**config.mk**
```make
export PLATFORM = ihp-sg13g2
export DESIGN_NAME = fifo_n_oc
export DESIGN_NICKNAME = d
export VERILOG_FILES = /design/src/rtl/fifo_n_oc_pkg.sv /design/src/rtl/fifo_n_oc_ptr_wrap.sv /design/src/rtl/fifo_n_oc.sv
export SDC_FILE = /design/constraint.sdc
export NUM_CORES = 1
export LEC_CHECK = 0
export BUFFER_PORTS_ARGS = -buffer_cell sg13g2_buf_2
export CAP_MARGIN = 5
export CORE_ASPECT_RATIO = 2
export CORE_MARGIN = 30
export CORE_UTILIZATION = 60
export DETAILED_ROUTE_END_ITERATION = 10
export PLACE_DENSITY = 0.85
export SYNTH_ARGS = -nofsm -noshare
export SYNTH_HDL_FRONTEND = slang
export SYNTH_SLANG_ARGS = --single-unit
```
**constraint.sdc**
```tcl
create_clock -name CLK -period 2.7 [get_ports CLK]
set_input_delay 0.81 -clock CLK [delete_from_list [all_inputs] [get_ports CLK]]
set_output_delay 0.81 -clock CLK [all_outputs]
set_load 0.1 [all_outputs]
```
**src/rtl/fifo_n_oc_pkg.sv**
```systemverilog
// fifo_n_oc_pkg: shared defaults and width helpers for the fifo_n_oc slice.
package fifo_n_oc_pkg;
  localparam int DEF_WIDTH = 96;
  localparam int DEF_DEPTH = 4;
  function automatic int ptr_w(input int depth);
    return depth > 1 ? $clog2(depth) : 1;
  endfunction
endpackage

```
**src/rtl/fifo_n_oc_ptr_wrap.sv**
```systemverilog
// fifo_n_oc_ptr_wrap: pointer register with increment enable, sync clear and modulo-DEPTH wrap.
module fifo_n_oc_ptr_wrap
  import fifo_n_oc_pkg::*;
#(
  parameter int DEPTH = DEF_DEPTH,
  parameter int PW    = ptr_w(DEPTH)
) (
  input  logic          CLK,
  input  logic          nRST,
  input  logic          clr,
  input  logic          inc,
  output logic [PW-1:0] ptr
);
  always_ff @(posedge CLK or negedge nRST)
    if (!nRST) ptr <= '0;
    else if (clr) ptr <= '0;
    else if (inc) ptr <= (ptr == PW'(DEPTH - 1)) ? '0 : ptr + 1'b1;
endmodule

```
**src/rtl/fifo_n_oc.sv**
```systemverilog
// fifo_n_oc: N-entry guarded FIFO with occupancy count, almost_full flag and sync clear.
module fifo_n_oc
  import fifo_n_oc_pkg::*;
#(
  parameter  int WIDTH       = DEF_WIDTH,
  parameter  int DEPTH       = DEF_DEPTH,
  parameter  int ALMOST_FULL = DEPTH - 1,
  localparam int CW          = $clog2(DEPTH + 1)
) (
  input  logic             CLK,
  input  logic             nRST,
  input  logic             in_enq__ENA,
  input  logic [WIDTH-1:0] in_enq_v,
  output logic             in_enq__RDY,
  input  logic             out_deq__ENA,
  output logic             out_deq__RDY,
  output logic [WIDTH-1:0] out_first,
  output logic             out_first__RDY,
  input  logic             clear__ENA,
  output logic [CW-1:0]    count,
  output logic             almost_full
);
  localparam int PW = ptr_w(DEPTH);
  logic [WIDTH-1:0] mem [DEPTH];
  logic [PW-1:0] head, tail;
  logic full, empty, enq, deq;
  assign full           = count == CW'(DEPTH);
  assign empty          = count == '0;
  assign enq            = in_enq__ENA & ~full & ~clear__ENA;
  assign deq            = out_deq__ENA & ~empty & ~clear__ENA;
  assign in_enq__RDY    = ~full;
  assign out_deq__RDY   = ~empty;
  assign out_first__RDY = ~empty;
  assign out_first      = mem[head];
  assign almost_full    = count >= CW'(ALMOST_FULL);
  fifo_n_oc_ptr_wrap #(.DEPTH(DEPTH), .PW(PW)) u_head (
    .CLK(CLK), .nRST(nRST), .clr(clear__ENA), .inc(deq), .ptr(head)
  );
  fifo_n_oc_ptr_wrap #(.DEPTH(DEPTH), .PW(PW)) u_tail (
    .CLK(CLK), .nRST(nRST), .clr(clear__ENA), .inc(enq), .ptr(tail)
  );
  always_ff @(posedge CLK or negedge nRST)
    if (!nRST) count <= '0;
    else count <= clear__ENA ? '0 : count + CW'(enq) - CW'(deq);
  always_ff @(posedge CLK or negedge nRST)
    if (!nRST) for (int i = 0; i < DEPTH; i++) mem[i] <= '0;
    else if (enq) mem[tail] <= in_enq_v;
endmodule

```
## After elaboration in Yosys (flattened, before gate mapping)

Cells that the tools add are included.
W data, S select, Z words.

- Add/subtract/negate cells: 4
- Multiply operators: 0
- Divide/modulo/power cells: 0
- Order comparisons: 4
- Equal/unequal tests: 3
- Shift operators: 0
- Muxes and demuxes: 13
- Bitwise operators: 9
- Reduce and logical (&&, ||, !) cells: 4

Operators with widths:

| kind | number |
|---|---|
| $bwmux W384 | 1 |
| $mux W96 | 3 |
| $bmux W96 S2 | 1 |
| $demux W96 S2 | 1 |
| $mux W2 | 6 |
| $ge A3 B3 Y1 const B | 2 |
| $not A2 Y3 | 2 |
| $add A2 B1 Y2 const B | 2 |
| $and A1 B1 Y1 | 4 |
| $eq A2 B2 Y1 const B | 2 |
| $reduce_bool A2 Y1 | 2 |
| $add A3 B1 Y3 | 1 |
| $eq A3 B3 Y1 const B | 1 |
| $ge A3 B2 Y1 const B | 1 |
| $logic_not A3 Y1 | 1 |
| $lt A3 B1 Y1 const B | 1 |
| $mux W3 | 1 |
| $not A1 Y1 | 3 |
| $sub A3 B1 Y3 | 1 |
| $logic_and A1 B1 Y1 | 1 |

- Flip-flop bits (word level): 391
- Latch bits: 0
- Bits in writable memories: 0
- ROM bits: 0
- Input port bits: 101
- Output and inout bits: 103
- Logic and storage cells: 44
- Memories kept: 0

## Longest topological paths before layout

Gate-level depths: netlist of run 1.

- Word-level depth: 7
- Gate-level depth with buffers: 8
- Mapped depth without buffers: 4

## Modules after synthesis

Synthesis of run 1 repeated with hierarchy kept, for this count alone.

- Cells, all modules: 987
- Area, all modules: 31737.5 µm²

Modules (own cells, without submodules):

| module | instances | cells each | area each (µm²) | seq. area each (µm²) |
|---|---|---|---|---|
| fifo_n_oc | 1 | 971 | 31407.3 | 18958.7 |
| fifo_n_oc_ptr_wrap | 2 | 8 | 165.1 | 98.0 |

## Worst setup path before layout of run 1

Ideal clock, no wire load.

- Path type: reg-to-output
- Start: register count[2]
- End: output out_first__RDY
- Arrival: 1.335 ns
- Setup slack: 0.555 ns
- Stages on the path, launching flop included: 4
- Cells stage by stage: dfrbpq_1 buf_2 or3_2 buf_1

- Cells in the longest elaborated chain, start to end: 2

Ends and longest elaborated chain:

| element | RTL line | text |
|---|---|---|
| from (decl) | fifo_n_oc.sv:20 | `output logic [CW-1:0] count,` |
| from (signal assigned) | fifo_n_oc.sv:44 | `else count <= clear__ENA ? '0 : count + CW'(enq) - CW'(deq);` |
| $logic_not A3 Y1 | fifo_n_oc.sv:28 | `assign empty = count == '0;` |
| $not A1 Y1 | -- |  |
| to (decl) | fifo_n_oc.sv:18 | `output logic out_first__RDY,` |

No other way between the ends.

## Final worst setup path of run 1

- Start: register u_head.ptr[0]
- End: output out_first[30]

- Cells in the longest elaborated chain, start to end: 4

Ends and longest elaborated chain:

| element | RTL line | text |
|---|---|---|
| from (decl) | fifo_n_oc_ptr_wrap.sv:12 | `output logic [PW-1:0] ptr` |
| from (signal assigned) | fifo_n_oc_ptr_wrap.sv:17 | `else if (inc) ptr <= (ptr == PW'(DEPTH - 1)) ? '0 : ptr + 1'b1;` |
| $not A2 Y3 (implied by the code) | fifo_n_oc.sv:34 | `assign out_first = mem[head];` |
| $bmux W96 S2 | fifo_n_oc.sv:34 |  |
| $mux W96 (implied by the code) (2 in series) | fifo_n_oc.sv:34 |  |
| to (decl) | fifo_n_oc.sv:17 | `output logic [WIDTH-1:0] out_first,` |

No other way between the ends. The select of a mux whose other input is x is not followed.

==> key figures, run 1 <==
CTS
  • TritonCTS buffer count: 58
  • Maximum root-to-sink buffer count: 3
  • CTS hold repair buffers: 0
  • CTS sink cnt: 391
  • Root Driver: buf_16
  • Post-cts sizing count: 0
  • Clock Latency Late Sink: 0.28 ns
  • CTS tree: done
  • Reg clk slew, reported paths: about 0.020 ns
  • H-tree levels: 3
  • Post-CTS setup buffers: 0

Synthesis
  • #FFs+latches synth: 391
  • Main synth FF type: dfrbpq_1
  • Syn_nets: 1087
  • Top cell type by total area after synthesis: dfrbpq_1
  • Post-synth cell types: 29
  • Synth Area per Inst: roughly 32 um2
  • Register area share after synthesis: 0.605
  • Top-count cell post-synth: dfrbpq_1
  • Syn. warnings: 1
  • Synth top cells by count: 391 x dfrbpq_1, 380 x mux2_1, 96 x mux4_1, 23 x buf_4, 16 x buf_8
  • Mapped cell area: 0.0317 mm2
  • Synth top area share: 0.605
  • Synth area leaders: dfrbpq_1 60%, mux2_1 22%, mux4_1 12%
  • Post-Syn Instances: 986

Timing
  • Fin. Hold Viols: 0
  • Slew HR: 0.868
  • Worst-Margin Slew: 0.332 ns
  • Max-fanout violation count: 0
  • Max-slew violations: 0
  • Number of setup violations in the final report: 0
  • Clock Skews: 0.00553 ns
  • Share of the cycle needed by the critical path after routing: 0.865
  • Fmax: approximately 430 MHz
  • Setup TNS: 0 ns
  • Post-route minimum period: 2.34 ns
  • Hold Worst Slack: 0.313 ns
  • RSZ-0062 raised after global routing: no

Placed design
  • Port Buffers: 203
  • Placed Area: 0.0335 mm2
  • HPWL after detailed placement: 44200 um
  • RD Place Congestion: roughly 0.54

Drt
  • Initial DRT Pass Iterations: 6
  • Wire length on Metal3: between 20000 and 30000 um
  • Routed via count: a little under 10k
  • DRC Markers: 0
  • Metal4 WL: 454 um
  • WL final: around 58000 um
  • Uppermost routed layer: Metal5
  • DRT iter0 DRCs: 377
  • Post-route Metal2 wirelength: between 30000 and 40000 um
  • Average wire per standard cell: 42.3 um
  • Antenna viol nets, final: 0
  • Vias/cell: 7.09

Cells and area
  • Area Overhead vs Synth: 15.3%
  • Sequential cell area: 0.0192 mm2
  • Final Instance Area: approximately 0.036 mm2
  • ANT cells: 0
  • Area of the multi-input gates: approximately 0.011 mm2
  • Share of cells above drive strength 1: 0.231
  • Post-layout net count: 1457
  • Fill cell count: 1926

Worst setup path
  • FF-to-FF path depth: 7
  • RR Endpoint: mem[352]
  • Crit path DAT: about 1.5 ns
  • Required @ worst endpoint: ~1.9 ns
  • CP Max Fanout: 8
  • Reg-to-Reg Start: count[0]
  • WS Path Type: flop to output pin
  • CP Capture Point: out_first[30]
  • Crit. Startpoint: u_head.ptr[0]
  • Crit end category: output pin
  • CP Launch Type: flop
  • FF-to-FF setup slack: approximately 1.2 ns

GRT
  • First-pass GRT wire length: 86100 um
  • Initial antenna violation count: 0
  • Largest net degree at the start of global routing: 9
  • GRT Total Usage: 0.0879
  • Congestion Overflow GR: 0
  • Vias in the first global route: 11.0k

Power and ir drop
  • LEAKAGE: 1320 nW
  • PwrDens: ~530 mW/mm2
  • Maximum vdd ir drop: 4.20 mV
  • Pwr Total: 0.0193 W

Status
  • Status: complete, no violations

Die
  • Die Y: 385 um
  • Boundary Pins: 204
  • Die Wd: between 200 and 250 um
  • Die area: about 0.086 mm2
  • Initial core utilization: 0.609
  • Core Box Area: 0.0520 mm2
  • Tap Count: 0
  • Site Rows: 85

Job
  • # Max-Cap Violations: 0

Hold path
  • Hold/Removal Path Class: flop to flop
[layout make-up]
class	instances	share of cell area
flip-flops and latches	391	0.525
multi-input cells	520	0.303
repair buffers	383	0.0909
clock buffers	65	0.0808
inverters	2	0.000447
clock inverters	1	0.000149
[layer usage]
| layer | track usage | vias to the layer above |
|---|---|---|
| Metal4 | 0 | 4 |
| Metal3 | 0.138 | 64 |
| Metal1 | - | 4877 |
| Metal5 | 0 | - |
| Metal2 | 0.221 | 4708 |
[kinds of logic (layout without fill, tap and decap cells)]
kind of cell,count (synthesis),in the layout,share of synthesized area
multiplexers,481,481,0.336
flip-flops,391,391,0.605
buffers and inverters,75,451,0.0460
AND/OR/NAND/NOR,26,26,0.00791
AO/OA/AOI/OAI,10,10,0.00350
XOR/XNOR,3,3,0.00138
[placed cells by master, fill, tap and decap left out]
cell type  Yosys  layout
buf_16        12      65
a21o_1         1       1
buf_4         23      11
nor4_1         4       4
mux4_1        96      96
or3_1          1       1
buf_8         16       3
a221oi_1       1       1
and4_1         1       1
o21ai_1        2       2
nor2_1         5       5
dfrbpq_1     391     391
inv_4          1       1
or3_2          1       1
xnor2_1        1       1
buf_2         13     225
buf_1          9     144
nand2b_1       2       2
a21oi_2        2       2
mux2_2         5       5
xor2_1         2       2
nor2b_1        3       3
mux2_1       380     380
nand3b_1       2       2
nand3_1        2       2
nor2_2         1       1
nand2_1        4       4
a21oi_1        4       4
inv_1          1       2
[power breakdown]
group          switching [W]  internal, W  total (W)
Sequential          0.000560      0.00992     0.0105
Combinational        0.00216      0.00145    0.00361
Clock                0.00169      0.00349    0.00518
[flip-flops by register name, indices dropped and copies added (netlist names)]
signal,flops
count,3
u_head.ptr,2
u_tail.ptr,2
mem,384
[worst min-delay path by stage]
stage	end	depth (start not counted)	from	slack (ns)
after floorplan	mem[278]	1	mem[278]	0.30
after global placement	mem[162]	1	mem[162]	0.31
after detailed placement	mem[200]	1	mem[200]	0.31
after CTS	mem[148]	1	mem[148]	0.32
after global routing	mem[71]	1	mem[71]	0.32
final	mem[148]	1	mem[148]	0.31
[worst max-delay path: stages (launching register included)]
cell and delay (ns):
dfrbpq_1 0.36, buf_8 0.17, buf_2 0.20, mux4_1 0.29, buf_2 0.21
[per-stage QoR]
step | cells | utilization | setup WS [ns]
2_1_floorplan | 986 | - | 0.555
3_3_place_gp | 1296 | 0.645 | 0.614
3_5_place_dp | 1296 | 0.645 | 0.581
4_1_cts | 1362 | 0.702 | 0.282
5_1_grt | 1362 | 0.702 | 0.229
6_report | 1362 | 0.702 | 0.364
(Power assumes the default switching activity.)
==> run 2, diff against run 1 <==
- REMOVE_ABC_BUFFERS: not set -> 1
- SLEW_MARGIN: not set -> 20
==> run 2 against run 1 <==
Sequential power is essentially flat. Core utilization shrank 0.12 points. Clock power is essentially flat. Critical path depth shrank 1. Via count grew 1.6%. Global-route usage grew 0.14 points. Final cell count shrank 0.44%. Clock-buffer cell count is the same. Largest power group unchanged.
==> key figures, run 2 (synthesized netlist as in run 1, its figures left out) <==
Drt
  • Antenna viol nets, final: 0
  • Routed via count: between 9k and 10k
  • Metal4 WL: 976 um
  • Wire length on Metal3: 25000 um
  • Post-route Metal2 wirelength: 32500 um
  • Initial DRT Pass Iterations: 4
  • Average wire per standard cell: 43.1 um
  • DRC Markers: 0
  • DRT iter0 DRCs: approximately 460
  • Vias/cell: slightly above 7
  • Uppermost routed layer: Metal5
  • WL final: about 58000 um

Placed design
  • Placed Area: 0.0335 mm2
  • HPWL after detailed placement: 44900 um
  • Port Buffers: between 200 and 250
  • RD Place Congestion: 0.537

Hold path
  • Hold/Removal Path Class: flop to flop

Cells and area
  • Reg with most FFs: mem
  • Leading cell type in the layout, fill and taps excluded: dfrbpq_1
  • Sequential cell area: 0.0192 mm2
  • Area Overhead vs Synth: 15.1%
  • Post-layout net count: roughly 1.5k
  • Fill cell count: 1945
  • Area of the multi-input gates: ~0.011 mm2
  • Most frequent cells in the layout: 391 x dfrbpq_1, 380 x mux2_1, 219 x buf_2, 146 x buf_1, 96 x mux4_1
  • Number of flip-flops in the largest register: 384
  • Final Instance Area: 0.0364 mm2
  • ANT cells: 0
  • Regs by FF count: mem (384), count (3)
  • Share of cells above drive strength 1: 0.226

Die
  • Die area: ~0.086 mm2
  • Initial core utilization: 0.609
  • Tap Count: 0
  • Site Rows: 85
  • Core Box Area: 0.0520 mm2
  • Die Y: 385 um
  • Die Wd: between 200 and 250 um
  • Boundary Pins: 204

Timing
  • Max-slew violations: 0
  • Max-fanout violation count: 0
  • Clock Skews: 0.00881 ns
  • Number of setup violations in the final report: 0
  • Slew HR: 0.808
  • Share of the cycle needed by the critical path after routing: 0.863
  • RSZ-0062 raised after global routing: no
  • Fin. Hold Viols: 0
  • Post-route minimum period: 2.33 ns
  • Fmax: 429 MHz
  • Worst-Margin Slew: between 0.4 and 0.5 ns
  • Setup TNS: 0 ns

Power and ir drop
  • LEAKAGE: 1310 nW
  • Pwr Total: 0.0193 W
  • Register share of total power: 0.543
  • Clock Power Share: 0.269
  • Maximum vdd ir drop: between 7 and 8 mV
  • Sw Ratio: 0.229
  • NetSw: 0.00442 W
  • Internal power: between 0.01 and 0.015 W
  • PwrDens: 529 mW/mm2
  • Comb pwr share: 0.187

CTS
  • H-tree levels: 3
  • Maximum root-to-sink buffer count: 3
  • Clock Latency Late Sink: ~0.29 ns
  • CTS hold repair buffers: 0
  • Post-cts sizing count: 0
  • TritonCTS buffer count: 58
  • Post-CTS setup buffers: 0
  • CTS tree: done
  • Reg clk slew, reported paths: 0.02 ns
  • CTS sink cnt: 391
  • Root Driver: buf_16

Worst setup path
  • CP Launch Type: flop
  • Crit end category: output pin
  • Crit path DAT: 1.52 ns
  • Required @ worst endpoint: 1.89 ns
  • CP Max Fanout: 8
  • WS Path Type: flop to output pin

GRT
  • Congestion Overflow GR: 0
  • First-pass GRT wire length: 86900 um
  • Initial antenna violation count: 0
  • GRT Total Usage: 0.0893
  • Vias in the first global route: 11.0k
  • Largest net degree at the start of global routing: 9

Job
  • # Max-Cap Violations: 0

Status
  • Status: complete, no violations
run 2: cell types whose count changed in the layout (fill, tap and decap cells not counted), sizes merged:
| cell | previous run | this run |
|---|---|---|
| buf | 448 | 442 |
run 2: worst paths after layout:
path | from | end | slack [ns] | cells past startpoint
min in group asynchronous | nRST | mem[94] | 0.78 | 1
worst max register to register | count[2] | mem[25] | 1.11 | 6
worst min register to register | mem[131] | mem[131] | 0.31 | 1
worst min-delay path | mem[131] | mem[131] | 0.31 | 1
worst max-delay path | u_head.ptr[0] | out_first[94] | 0.37 | 3
max in group asynchronous | nRST | mem[272] | 0.97 | 6
run 2: layout make-up:
type | count | share of cell area
Clock buffer | 65 | 0.0809
Sequential cell | 391 | 0.526
Inverter | 2 | 0.000448
Multi-Input combinational cell | 520 | 0.303
Timing Repair Buffer | 377 | 0.0894
Clock inverter | 1 | 0.000149
run 2: metal layers:
layer,up-vias,GRT usage
Metal1,4859,-
Metal5,-,0
Metal4,2,0.00246
Metal3,100,0.136
Metal2,4844,0.228
run 2: worst max-delay path, stage by stage (launching register included):
cell	delay (ns)
dfrbpq_1	0.22
buf_1	0.41
mux4_1	0.37
buf_2	0.22
run 2: stage by stage:
stage	setup WS (ns)	cells	hold slack, ns	utilization
floorplan	-1.91	913	0.299	-
global placement	0.464	1290	0.308	0.644
detailed placement	0.431	1290	0.309	0.644
CTS	0.300	1356	0.317	0.701
global route	0.204	1356	0.321	0.701
finish	0.371	1356	0.314	0.701
run 2: power by group through the flow:
stage / logic, W / registers [W] / clock network [W]
3_5_place_dp: 0.00362 / 0.0105 / 0
2_1_floorplan: 0.00314 / 0.0104 / 0
3_3_place_gp: 0.00357 / 0.0105 / 0
4_1_cts: 0.00365 / 0.0105 / 0.00521
6_report: 0.00361 / 0.0105 / 0.00519
5_1_grt: 0.00379 / 0.0106 / 0.00538
==> run 3, diff against run 2 <==
- CORE_ASPECT_RATIO: 2 -> 1.4
- CORE_UTILIZATION: 60 -> 55
- PLACE_DENSITY: 0.85 -> 0.78
==> run 3 against run 2 <==
Global-route usage shrank 0.71 points. Clock power about the same. Core utilization down 5.0 points. Largest cell class unchanged.
==> key figures, run 3 (synthesized netlist as in run 1, its figures left out) <==
Status
  • Status: complete, no violations

Die
  • Site Rows: 75
  • Tap Count: 0
  • Die area: around 0.090 mm2
  • Initial core utilization: 0.553
  • Die Y: 344 um
  • Die Wd: 263 um
  • Core Box Area: 0.0573 mm2
  • Boundary Pins: 204

GRT
  • Congestion Overflow GR: 0
  • Vias in the first global route: 11.0k
  • Largest net degree at the start of global routing: 9
  • First-pass GRT wire length: between 80000 and 90000 um
  • GRT Total Usage: 0.0822
  • Initial antenna violation count: 0

Timing
  • Fmax: 411 MHz
  • Setup slack after layout: 0.268 ns
  • Number of setup violations in the final report: 0
  • Max-fanout violation count: 0
  • RSZ-0062 raised after global routing: no
  • Slew HR: 0.814
  • Share of the cycle needed by the critical path after routing: 0.901
  • Hold Worst Slack: roughly 0.31 ns
  • Post-route minimum period: between 2 and 2.5 ns
  • Worst-Margin Slew: 0.467 ns
  • Fin. Hold Viols: 0
  • Clock Skews: approximately 0.0057 ns
  • Max-slew violations: 0

Worst setup path
  • Crit path DAT: approximately 1.6 ns
  • Crit. Startpoint: u_head.ptr[0]
  • Reg-to-Reg Start: count[1]
  • CP peak stage delay: 0.41 ns
  • RR Endpoint: mem[39]
  • CP Capture Point: out_first[43]
  • FF-to-FF path depth: 6
  • Critical-path cell list: buf_8 -> buf_1 -> mux4_1 -> buf_16
  • Required @ worst endpoint: between 1.5 and 2 ns
  • Instance count on the critical path: 4
  • WS Path Type: flop to output pin
  • Crit end category: output pin
  • Crit path max-delay family: buffers and inverters
  • CP Launch Type: flop
  • FF-to-FF setup slack: roughly 1.1 ns
  • CP bufs+invs: 3
  • Crit-path slowest cell: mux4_1
  • CP Max Fanout: 8

Cells and area
  • Regs by FF count: mem (384), count (3)
  • Post-layout util: 0.651
  • Fill cell count: 2396
  • Area Overhead vs Synth: 17.7%
  • Reg with most FFs: mem
  • Share of cells above drive strength 1: 0.228
  • Post-route insts no fill: between 1k and 1.5k
  • Leading cell type in the layout, fill and taps excluded: dfrbpq_1
  • Post-layout net count: 1463
  • ANT cells: 0
  • Number of flip-flops in the largest register: 384
  • Most frequent cells in the layout: 391 x dfrbpq_1, 380 x mux2_1, 207 x buf_2, 152 x buf_1, 96 x mux4_1

Power and ir drop
  • LEAKAGE: 1600 nW
  • Pwr Total: ~0.020 W
  • PwrDens: approximately 530 mW/mm2
  • Maximum vdd ir drop: 11.1 mV

Placed design
  • HPWL after detailed placement: between 40000 and 50000 um
  • RD Place Congestion: 0.535
  • Placed insts: 1302
  • Port Buffers: 203
  • Pre-CTS setup slack: 0.484 ns

CTS
  • CTS hold repair buffers: 0
  • Reg clk slew, reported paths: 0.02 ns
  • Clock Latency Late Sink: about 0.28 ns
  • TritonCTS buffer count: 58
  • CTS tree: done
  • Post-cts sizing count: 0
  • CTS sink cnt: just under 400
  • H-tree levels: 3
  • Root Driver: buf_16
  • Maximum root-to-sink buffer count: 3
  • Post-CTS setup buffers: 0

Hold path
  • Hold/Removal Path Class: flop to flop

Drt
  • Vias/cell: 6.99
  • Initial DRT Pass Iterations: 4
  • WL final: 57300 um
  • DRT iter0 DRCs: 393
  • Routed via count: 9568
  • DRC Markers: 0
  • Antenna viol nets, final: 0
  • Average wire per standard cell: 41.9 um

Job
  • # Max-Cap Violations: 0
==> run 3: how the worst min path moves through the flow <==
| stage | start | end | slack, ns | cells after the start |
|---|---|---|---|---|
| after floorplan | mem[192] | mem[192] | 0.30 | 1 |
| after global placement | mem[140] | mem[140] | 0.31 | 1 |
| after detailed placement | mem[311] | mem[311] | 0.31 | 1 |
| after CTS | mem[355] | mem[355] | 0.32 | 1 |
| after global routing | mem[300] | mem[300] | 0.32 | 1 |
| final | mem[300] | mem[300] | 0.31 | 1 |
==> run 3: power by group <==
group / internal [W] / switching (W)
sequential: 0.00992 / 0.000540
combinational: 0.00173 / 0.00220
clock: 0.00349 / 0.00169
==> run 3: cell type report <==
| class | count | area, um2 | share of cell area |
|---|---|---|---|
| timing repair buffer | 389 | 4090 | 0.110 |
| clock inverter | 1 | 5.44 | 0.000146 |
| clock buffer | 65 | 2950 | 0.0791 |
| multi-input combinational | 520 | 11100 | 0.297 |
| inverter | 2 | 16.3 | 0.000438 |
| sequential | 391 | 19200 | 0.514 |
==> run 3: per-stage QoR <==
| stage | instance area (um2) | TNS (ns) |
|---|---|---|
| 2_1_floorplan | 30200 | -782.07 |
| 3_3_place_gp | 34300 | 0 |
| 3_5_place_dp | 34300 | 0 |
| 4_1_cts | 37300 | 0 |
| 5_1_grt | 37300 | 0 |
| 6_report | 37300 | 0 |
==> run 3: routing by layer <==
metal	routed length, um	global-route usage	vias up	part of all wire
Metal1	-	-	4905	-
Metal2	31800	0.209	4619	0.55
Metal3	25100	0.129	44	0.44
Metal4	382	0	0	0.0067
Metal5	0	0	-	0
